**src/rtl/image_pipe_rst_seq.sv**
```systemverilog
// image_pipe_rst_seq: staggered per-stage reset sequencer with CPU soft reset drained via req/idle handshake
module image_pipe_rst_seq #(
  parameter int NUM_STAGES    = 4,
  parameter int ASSERT_CYCLES = 16,
  parameter int STAGE_GAP     = 4,
  parameter int DRAIN_TIMEOUT = 256
) (
  input  logic                  clk,
  input  logic                  s_rst_n,
  input  logic                  reg_cpreg_cpu_rst_n,
  input  logic                  pipe_idle,
  output logic [NUM_STAGES-1:0] pipe_rst_n,
  output logic                  drain_req,
  output logic                  rst_busy,
  output logic                  rst_done,
  output logic                  drain_tmo,
  output logic [7:0]            soft_rst_cnt
);
  localparam int CMAX = (ASSERT_CYCLES > STAGE_GAP)
                      ? ((ASSERT_CYCLES > DRAIN_TIMEOUT) ? ASSERT_CYCLES : DRAIN_TIMEOUT)
                      : ((STAGE_GAP > DRAIN_TIMEOUT) ? STAGE_GAP : DRAIN_TIMEOUT);
  localparam int CW = $clog2(CMAX) + 1;
  localparam int SW = $clog2(NUM_STAGES) + 1;
  localparam logic [CW-1:0] A_END = CW'(ASSERT_CYCLES - 1);
  localparam logic [CW-1:0] G_END = CW'(STAGE_GAP - 1);
  localparam logic [CW-1:0] T_END = CW'(DRAIN_TIMEOUT - 1);
  localparam logic [SW-1:0] S_END = SW'(NUM_STAGES - 1);
  typedef enum logic [1:0] {HOLD, RELEASE, RUN, DRAIN} state_t;
  state_t          state;
  logic [CW-1:0]   cnt;
  logic [SW-1:0]   stage_idx;
  always_ff @(posedge clk) begin
    if (!s_rst_n) begin
      state        <= HOLD;
      cnt          <= '0;
      stage_idx    <= '0;
      pipe_rst_n   <= '0;
      drain_req    <= 1'b0;
      rst_busy     <= 1'b1;
      rst_done     <= 1'b0;
      drain_tmo    <= 1'b0;
      soft_rst_cnt <= '0;
    end else begin
      rst_done <= 1'b0;
      case (state)
        HOLD: begin
          pipe_rst_n <= '0;
          rst_busy   <= 1'b1;
          if (!reg_cpreg_cpu_rst_n) cnt <= '0;
          else if (cnt == A_END) begin
            state     <= RELEASE;
            cnt       <= '0;
            stage_idx <= '0;
          end else cnt <= cnt + 1'b1;
        end
        RELEASE: begin
          // a soft reset mid-release needs no drain: the pipe never ran
          if (!reg_cpreg_cpu_rst_n) begin
            state      <= HOLD;
            pipe_rst_n <= '0;
            cnt        <= '0;
          end else if (cnt == G_END) begin
            pipe_rst_n <= pipe_rst_n | (NUM_STAGES'(1) << stage_idx);
            cnt        <= '0;
            stage_idx  <= (stage_idx == S_END) ? '0 : stage_idx + 1'b1;
            if (stage_idx == S_END) begin
              state    <= RUN;
              rst_done <= 1'b1;
              rst_busy <= 1'b0;
            end
          end else cnt <= cnt + 1'b1;
        end
        RUN: begin
          pipe_rst_n <= '1;
          rst_busy   <= !reg_cpreg_cpu_rst_n;
          if (!reg_cpreg_cpu_rst_n) begin
            state        <= DRAIN;
            drain_req    <= 1'b1;
            cnt          <= '0;
            soft_rst_cnt <= (soft_rst_cnt == 8'hff) ? soft_rst_cnt : soft_rst_cnt + 1'b1;
          end
        end
        DRAIN: begin
          // idle wins over a coincident timeout, so the timeout flag only marks a real stall
          if (pipe_idle || cnt == T_END) begin
            state      <= HOLD;
            drain_req  <= 1'b0;
            pipe_rst_n <= '0;
            cnt        <= '0;
            drain_tmo  <= drain_tmo | !pipe_idle;
          end else cnt <= cnt + 1'b1;
        end
        default: state <= HOLD;
      endcase
    end
  end
endmodule

```
**config.mk**
```make
export PLATFORM = asap7
export DESIGN_NAME = image_pipe_rst_seq
export DESIGN_NICKNAME = d
export VERILOG_FILES = /design/src/rtl/image_pipe_rst_seq.sv
export SDC_FILE = /design/constraint.sdc
export NUM_CORES = 1
export LEC_CHECK = 0
export BUFFER_PORTS_ARGS = -buffer_cell BUFx2_ASAP7_75t_R
export CAP_MARGIN = 10
export CORE_MARGIN = 1.5
export CORE_UTILIZATION = 30
export CORNER = WC
export DETAILED_ROUTE_END_ITERATION = 16
export PLACE_DENSITY = 0.45
export SKIP_LAST_GASP = 1
export SYNTH_ARGS = -nofsm -noshare
export SYNTH_HDL_FRONTEND = slang
export SYNTH_SLANG_ARGS = --single-unit
```
**constraint.sdc**
```tcl
# times in ps, capacitances in fF
create_clock -name clk -period 1155 [get_ports clk]
set_input_delay 231 -clock clk [delete_from_list [all_inputs] [get_ports clk]]
set_output_delay 231 -clock clk [all_outputs]
set_load 3 [all_outputs]
```
==> results_dict.tcl, run 1 <==
set metrics [dict create \
    hold_start "drain_tmo" \
    port_buffers 19 \
    arrival_ps 262 \
    final_max_slew_viol_count 0 \
    design_area_sq_um 26.7 \
    tightest_slew_ps 147 \
    grt_max_degree 18 \
    syn_to_final_growth_pct 13.5 \
    avgSynthCellArea_sq_um 0.126 \
    syn_area_sq_um 23.5 \
    drive_above_1_share_pct 36.9 \
    viasPerCell 5.77 \
    skew_ps 7.47 \
    outcome "finished, final reports clean" \
    synth_seq_area_share_pct 37.2 \
    r2r-end "cnt[1]" \
    route.detailed.drc 0 \
    slew_headroom_pct 54.0 \
    path_clk_slew_ps 46 \
    clockBufferDepth 2 \
    wl_per_cell_um 1.51 \
    dr.pass1.iters 2 \
    synth_nets 191 \
    p_leak_nw 366 \
    die_y_um 11.8 \
    finalSetupViolations 0 \
    postCtsResizedCells 0 \
    cts_setup_buffers 0 \
    die-area_sq_um 140 \
    ys_types 28 \
    ant_nets 0 \
    core_region_area_sq_um 76.0 \
    finalCritPeriodShare_pct 42.7 \
    finalHoldViolCount 0 \
    drt-total-wl_um 408 \
    cpMaxStageDelayCell "DFFHQNx1" \
    critPathBufInv 2 \
    globalRouteOverflowTotal 0 \
    htreeDepth 2 \
    rsz0062_at_grt "false" \
    track_usage_pct 3.74 \
    synth-seq-cells 30 \
    yosys_warnings 1 \
    cp-startpoint "soft_rst_cnt[0]" \
    crit_path_end_kind "primary output" \
    grt_pass1_vias 1489 \
    cp_data_required_time_ps 924 \
    tns_ps 0 \
    gp_congestion 0.497 \
    syn_inst 187 \
    worstRegToRegCells 5 \
    irDropWorstVdd_mv 0.314 \
    start_util_pct 30.9 \
    die_w_um 11.8 \
    n_antenna_cell 0 \
    dp_hpwl_um 310 \
    numCtsBuffers 5 \
    root_buffer "BUFx2" \
    whs_path_depth 1 \
    min_to "drain_tmo" \
    min_period_ps 493 \
    postCtsHoldBufs 0 \
    dpl_cell_area_sq_um 25.9 \
    r2r_slack_ps 672 \
    reg2reg_from "state[0]" \
    power_density_nw_per_um2 1580 \
    cts_tree "built" \
    placed_cells 262 \
    cp_max_fo 4 \
    hp-class "reg -> reg" \
    clock-sinks 30 \
    grt_pass1_wl_um 670 \
    clk_latency_ps 75 \
    drt-initial-drc-count 10 \
    cp_cell_sequence "INVx1, BUFx2" \
    fmax_mhz 2030 \
    fin_nets 209 \
    max_stage_delay_ps 105 \
    cp-start-kind "register" \
    path_class "reg -> out" \
    instances_no_fill 270 \
    drv_cap 0 \
    via_count 1557 \
    pin_count 20 \
    critPathTopFamily "flip-flops" \
    num_rows 32 \
]
[cell usage in the layout (no fill, tap or decap), types with 4 or more instances in the layout]
cell      instances
OR4x1             4
BUFx2            25
OR2x2             5
AOI21x1           4
NOR2x1            8
AND2x2           14
OA211x2           4
AND3x1           18
OAI21x1           6
INVx1            26
XNOR2x2           5
NAND2x1           8
AO21x1            5
AND4x1            4
DFFHQNx1         30
OR3x1             9
OA21x2           15
[metrics by stage]
stage	worst slack, ps	power, mW	utilization, %	hold slack [ps]
floorplan	609	0.0265	-	76.3
global placement	602	0.0267	34.0	78.8
detailed placement	597	0.0267	34.0	80.3
CTS	659	0.0425	35.0	81.2
global route	649	0.0434	35.0	86.8
finish	662	0.0422	35.0	81.3
[synth_stat cells]
library cell  count  area share, %
AND2x2           14            5.2
NAND2x1           8            3.0
OA21x2           15            6.5
AO21x1            5            1.9
NOR2x1            8            3.0
OAI21x1           6            3.0
BUFx6f            2            1.2
OR4x1             4            1.7
AOI21x1           4            2.0
OR4x2             1           0.50
AND4x1            4            1.7
AND3x1           18            6.7
AND5x1            3            1.5
BUFx3             1           0.37
DFFHQNx1         30             37
OA211x2           4            2.0
XNOR2x2           5            3.4
XOR2x2            3            2.0
BUFx2             4            1.2
OR5x2             1           0.56
BUFx8             1           0.74
OR2x2             5            1.9
NAND3x1           2            1.4
OA31x2            1           0.93
INVx1            26            4.8
AOI211x1          1           0.74
OR3x1             9            3.4
NOR3x1            2            1.4
[cell families after synthesis]
group / count (synthesis) / synth area share (%)
buf+inv: 34 / 8.44
flops: 30 / 37.2
compound gates: 36 / 17.0
xor+xnor: 8 / 5.46
simple gates: 79 / 31.8
[registers in the layout, summed over array words and instances, names as in the netlist]
register / cells
pipe_rst_n: 4
drain_tmo: 1
stage_idx: 3
state: 2
cnt: 9
rst_busy: 1
soft_rst_cnt: 8
drain_req: 1
rst_done: 1
[worst max-delay path by stage]
stage                           end  slack, ps  cells after the start
finish              soft_rst_cnt[0]        662                      2
global route        soft_rst_cnt[0]        649                      2
CTS                 soft_rst_cnt[0]        659                      2
detailed placement           cnt[7]        597                      5
global placement             cnt[7]        602                      5
floorplan                    cnt[1]        609                      7
[metal layers]
layer  up-vias  wire (um)  global-route usage [%]
M1         665          -                       -
M4          19         22                    1.56
M6           0          0                       0
M3          51        188                    7.06
M5           0         18                    1.43
M2         822        179                    8.24
M7           -          0                       0
[power breakdown]
part | switching [mW] | internal (mW) | leakage [nW]
registers | 0.000119 | 0.0241 | 76.3
clock network | 0.00833 | 0.00815 | 11.8
logic | 0.000721 | 0.000388 | 278
total | 0.00917 | 0.0326 | 366
[layout make-up]
class | count | area, sq um
Clock buffer | 8 | 0.758
Fill cell | 362 | 49.4
Inverter | 26 | 1.14
Multi-Input combinational cell | 123 | 12.8
Sequential cell | 30 | 8.75
Tap cell | 64 | 1.87
Timing Repair Buffer | 19 | 1.39
No activity file was read; power rests on OpenSTA's default activity.
==> inputs of run 2 (changes only) <==
Clock period 1155 ps to 510 ps, I/O delays scaled along.
==> results_dict.tcl, run 2 (synthesis gave the netlist of run 1 again) <==
set metrics [dict create \
    outcome "finished, final reports clean" \
    crit_end "cnt[1]" \
    hold_start "s_rst_n" \
    via_count 1627 \
    grt_max_degree 18 \
    n_antenna_cell 0 \
    skew_ps 6.43 \
    start_util_pct 30.9 \
    clock-sinks 30 \
    power_density_nw_per_um2 3290 \
    largest_register_ff_count 9 \
    port_buffers 19 \
    core_region_area_sq_um 76.0 \
    htreeDepth 2 \
    dr.pass1.iters 2 \
    syn_to_final_growth_pct 14.0 \
    p_total_uw 88.1 \
    route.detailed.drc 0 \
    fmax_mhz 2310 \
    drive_above_1_share_pct 38.1 \
    pin_count 20 \
    path_class "reg -> reg" \
    crit_path_end_kind "register" \
    cts_tree "built" \
    die_w_um 11.8 \
    postCtsHoldBufs 0 \
    p_leak_nw 368 \
    min_period_ps 432 \
    reg2reg_from "cnt[4]" \
    drt-initial-drc-count 40 \
    num_rows 32 \
    gp_congestion 0.499 \
    cts_setup_buffers 0 \
    top_register "cnt" \
    cpMaxStageDelayCell "DFFHQNx1" \
    cp-startpoint "cnt[4]" \
    finalCritPeriodShare_pct 84.8 \
    path_clk_slew_ps 46 \
    holdWs_ps 73.6 \
    cp_data_required_time_ps 588 \
    die-area_sq_um 140 \
    arrival_ps 510 \
    grt_pass1_wl_um 693 \
    wl_per_cell_um 1.51 \
    clockBufferDepth 2 \
    reg_top3 "cnt (9), soft_rst_cnt (8), pipe_rst_n (4)" \
    fill_cells 385 \
    numCtsBuffers 5 \
    drv_cap 0 \
    drt-total-wl_um 413 \
    design_area_sq_um 26.8 \
    dp_hpwl_um 321 \
    grt_pass1_vias 1545 \
    die_y_um 11.8 \
    tightest_slew_ps 108 \
    postCtsResizedCells 0 \
    irDropWorstVdd_mv 0.688 \
    track_usage_pct 3.83 \
    viasPerCell 5.94 \
    cp_cell_sequence "OR4x1, OA31x2, AOI21x1, AOI21x1, OA211x2" \
    clk_latency_ps 75 \
    ant_nets 0 \
    cp-start-kind "register" \
    cp_max_fo 9 \
    placed_cells 266 \
    mostFrequentLayoutCells "30 x BUFx2, 30 x DFFHQNx1, 26 x INVx1, 18 x AND3x1, 15 x OA21x2" \
    instances_no_fill 274 \
    rsz0062_at_grt "false" \
    final_max_slew_viol_count 0 \
    dpl_cell_area_sq_um 26.2 \
    globalRouteOverflowTotal 0 \
    root_buffer "BUFx2" \
    finalHoldViolCount 0 \
    fin_nets 213 \
    r2r-end "cnt[1]" \
    tns_ps 0 \
    worstRegToRegCells 5 \
    r2r_slack_ps 78 \
    max_stage_delay_ps 113 \
    slew_headroom_pct 66.3 \
    finalSetupViolations 0 \
    hp-class "in -> reg" \
    cp_common_cell "AOI21x1" \
]
==> run 2: where the power goes <==
part | internal, mW | switching (mW)
clock network | 0.0114 | 0.0190
registers | 0.0546 | 0.000265
logic | 0.000880 | 0.00164
total | 0.0669 | 0.0209
==> run 2: how the worst min path moves through the flow <==
stage	endpoint	slack (ps)	cells after the start
4_1_cts	rst_busy	72	2
5_1_grt	drain_tmo	73	4
6_report	rst_busy	74	2
2_1_floorplan	drain_tmo	76	1
3_3_place_gp	drain_tmo	78	1
3_5_place_dp	drain_tmo	80	1
==> run 2: final cells by class <==
class | count | area [sq um] | share of cell area, %
multi-input cells | 123 | 12.8 | 47.7
flip-flops and latches | 30 | 8.75 | 32.7
well taps | 64 | 1.87 | 6.97
repair buffers | 23 | 1.68 | 6.26
inverters | 26 | 1.14 | 4.25
clock buffers | 7 | 0.510 | 1.91
clock inverters | 1 | 0.0729 | 0.272
==> run 2: metal layers <==
| metal | GRT usage (%) | wire length, um | vias up |
|---|---|---|---|
| M6 | 0 | 0 | 0 |
| M7 | 0 | 0 | - |
| M1 | - | - | 673 |
| M5 | 1.37 | 17 | 0 |
| M2 | 8.62 | 175 | 869 |
| M3 | 7.28 | 196 | 65 |
| M4 | 1.48 | 23 | 20 |
==> run 2: stage by stage <==
stage | setup WS [ps] | utilization, %
after floorplan | 66.1 | -
after global placement | 77.8 | 34.4
after detailed placement | 78.8 | 34.4
after CTS | 76.8 | 35.2
after global routing | 61.2 | 35.2
final | 77.7 | 35.2
==> run 2: worst max-delay path, delay by kind of cell, from the launching register on <==
kind / cells / cell delay, ps
flops: 1 / 113
simple gates: 1 / 76
compound gates: 4 / 244
==> inputs of run 3 (changes only) <==
Settings changed: ABC_AREA set to 1.
Clock period 510 ps to 427 ps, I/O delays scaled along.
==> results_dict.tcl, run 3 <==
set metrics [dict create \
    postCtsResizedCells 0 \
    cts_setup_buffers 0 \
    synth.most_common_cell "INVx1" \
    fin_ws_ps 29.0 \
    start_util_pct 30.6 \
    multi_input_area_sq_um 16.1 \
    netlist.area_leader.share_pct 31.4 \
    cpMaxStageDelayCell "DFFHQNx1" \
    crit_cells 8 \
    rsz0062_at_grt "false" \
    globalRouteOverflowTotal 0 \
    mostFrequentLayoutCells "36 x BUFx2, 35 x INVx1, 30 x DFFHQNx1, 20 x NAND2x1, 19 x NOR2x1" \
    fill_cells 446 \
    cts_tree "built" \
    tns_ps 0 \
    synth_seq_area_share_pct 31.4 \
    die_w_um 12.6 \
    irDropWorstVdd_mv 1.49 \
    gp_congestion 0.523 \
    cp_data_required_time_ps 486 \
    m4WireLength_um 26 \
    yosys.area.top_type "DFFHQNx1" \
    p_leak_nw 427 \
    r2r-end "cnt[0]" \
    drv_cap 0 \
    regArea_sq_um 8.75 \
    route.detailed.drc 0 \
    critPathBufInv 2 \
    max_stage_delay_ps 108 \
    viasPerCell 5.35 \
    wl_m3_um 205 \
    skew_ps 8.22 \
    drt-initial-drc-count 15 \
    track_usage_pct 3.93 \
    clockBufferDepth 2 \
    outcome "finished, final reports clean" \
    n_antenna_cell 0 \
    cp_cell_sequence "NOR2x2, NAND2x2, INVx2, AOI21x1, INVx1, AO21x1, AND2x4, NOR2x2" \
    arrival_ps 457 \
    critPathTopFamily "simple AND/OR/NAND/NOR gates" \
    path_clk_slew_ps 53 \
    tightest_slew_ps 130 \
    cp-start-kind "register" \
    synth.top_cells.by_count "35 x INVx1, 30 x DFFHQNx1, 20 x NAND2x1" \
    reg2reg_from "cnt[0]" \
    grt_max_degree 17 \
    postCtsHoldBufs 0 \
    avgSynthCellArea_sq_um 0.125 \
    power_density_nw_per_um2 4190 \
    die_y_um 12.6 \
    reg_top3 "cnt (9), soft_rst_cnt (8), pipe_rst_n (4)" \
    numCtsBuffers 5 \
    crit_path_end_kind "register" \
    final_max_slew_viol_count 0 \
    finalCritPeriodShare_pct 93.2 \
    path_class "reg -> reg" \
    routed.top_layer "M5" \
    cp_max_fo 9 \
    finalSetupViolations 0 \
    r2r_slack_ps 29 \
    synthFlopType "DFFHQNx1" \
    drt-total-wl_um 480 \
    cp-startpoint "cnt[0]" \
    final_common_cell "BUFx2" \
    syn_area_sq_um 27.8 \
    die-area_sq_um 159 \
    drive_above_1_share_pct 34.6 \
    hp-class "reg -> reg" \
    num_rows 35 \
    fin_nets 260 \
    min_period_ps 398 \
    ys_types 28 \
    fmax_mhz 2510 \
    largest_register_ff_count 9 \
    slew_headroom_pct 59.3 \
    ant_nets 0 \
    grt_pass1_vias 1728 \
    finalHoldViolCount 0 \
    dp_hpwl_um 385 \
    clock-sinks 30 \
    synth-seq-cells 30 \
    core_region_area_sq_um 90.8 \
    wl_per_cell_um 1.47 \
    via_count 1749 \
    crit_end "cnt[0]" \
    m2_length_um 236 \
    cp_common_cell "NOR2x2" \
    htreeDepth 2 \
    syn_inst 222 \
    worstRegToRegCells 8 \
    netlist_top_cells_area "DFFHQNx1 31%, NOR2x2 7.9%, AOI21x1 6.7%" \
    dr.pass1.iters 2 \
    pin_count 20 \
    place_ws_ps 33.9 \
    holdWs_ps 78.2 \
    port_buffers 19 \
    clk_latency_ps 77 \
    ys_async_sr_fraction_pct 0 \
    top_register "cnt" \
    syn_to_final_growth_pct 16.7 \
    grt_pass1_wl_um 814 \
    yosys_warnings 1 \
    synth_nets 226 \
    root_buffer "BUFx2" \
]
run 3: cell count changes after synthesis, moves of 5 or more:
| cell | change |
|---|---|
| NAND3x1 | +8 |
| AOI21x1 | +12 |
| NOR2x1 | +11 |
| OAI21x1 | +6 |
| INVx2 | +5 |
| AND3x1 | -8 |
| INVx1 | +9 |
| XNOR2x2 | -5 |
| NAND2x1 | +12 |
| NOR2x2 | +15 |
| AND2x2 | -11 |
run 3: kinds of logic after synthesis:
family                 count (synthesis)  synth area share (%)
AND/OR/NAND/NOR                       92                  36.6
XOR/XNOR                               2                  1.15
flip-flops                            30                  31.4
buffers and inverters                 48                  10.8
AO/OA/AOI/OAI                         50                  20.0
run 3: worst min path at each step:
stage                    start         endpoint  slack, ps  cells past startpoint
4_1_cts                s_rst_n         rst_busy         78                      4
3_3_place_gp   soft_rst_cnt[7]  soft_rst_cnt[7]         78                      1
5_1_grt                s_rst_n         rst_busy         77                      4
6_report         pipe_rst_n[3]    pipe_rst_n[3]         78                      1
3_5_place_dp     pipe_rst_n[2]    pipe_rst_n[2]         80                      1
2_1_floorplan  soft_rst_cnt[7]  soft_rst_cnt[7]         76                      1
run 3: final cells by class:
class,count,share of cell area (%)
multi-input cells,144,49.5
repair buffers,32,7.23
clock buffers,8,3.46
well taps,70,6.29
flip-flops and latches,30,27.0
inverters,43,6.56
run 3: report_power, final:
| part | switching (mW) | internal, mW |
|---|---|---|
| clock | 0.0253 | 0.0387 |
| combinational | 0.00430 | 0.00208 |
| sequential | 0.000260 | 0.0651 |
run 3: worst register-to-register path: stages (launching register included):
cell	delay, ps
DFFHQNx1	108
NOR2x2	41
NAND2x2	38
INVx2	25
AOI21x1	27
INVx1	28
AO21x1	39
AND2x4	51
NOR2x2	25
run 3: through the flow:
step           cells  util [%]  area (sq um)  power, mW
2_1_floorplan    222         -          27.8     0.0748
6_report         327      35.7          32.5      0.136
5_1_grt          327      35.7          32.5      0.141
3_3_place_gp     319      34.5          31.3     0.0752
3_5_place_dp     319      34.5          31.3     0.0752
4_1_cts          327      35.7          32.5      0.138
run 3: metal layers:
layer / vias up / track usage, %
M7: - / 0
M3: 60 / 6.77
M1: 767 / -
M4: 8 / 1.40
M2: 914 / 9.76
M6: 0 / 0
M5: 0 / 1.36
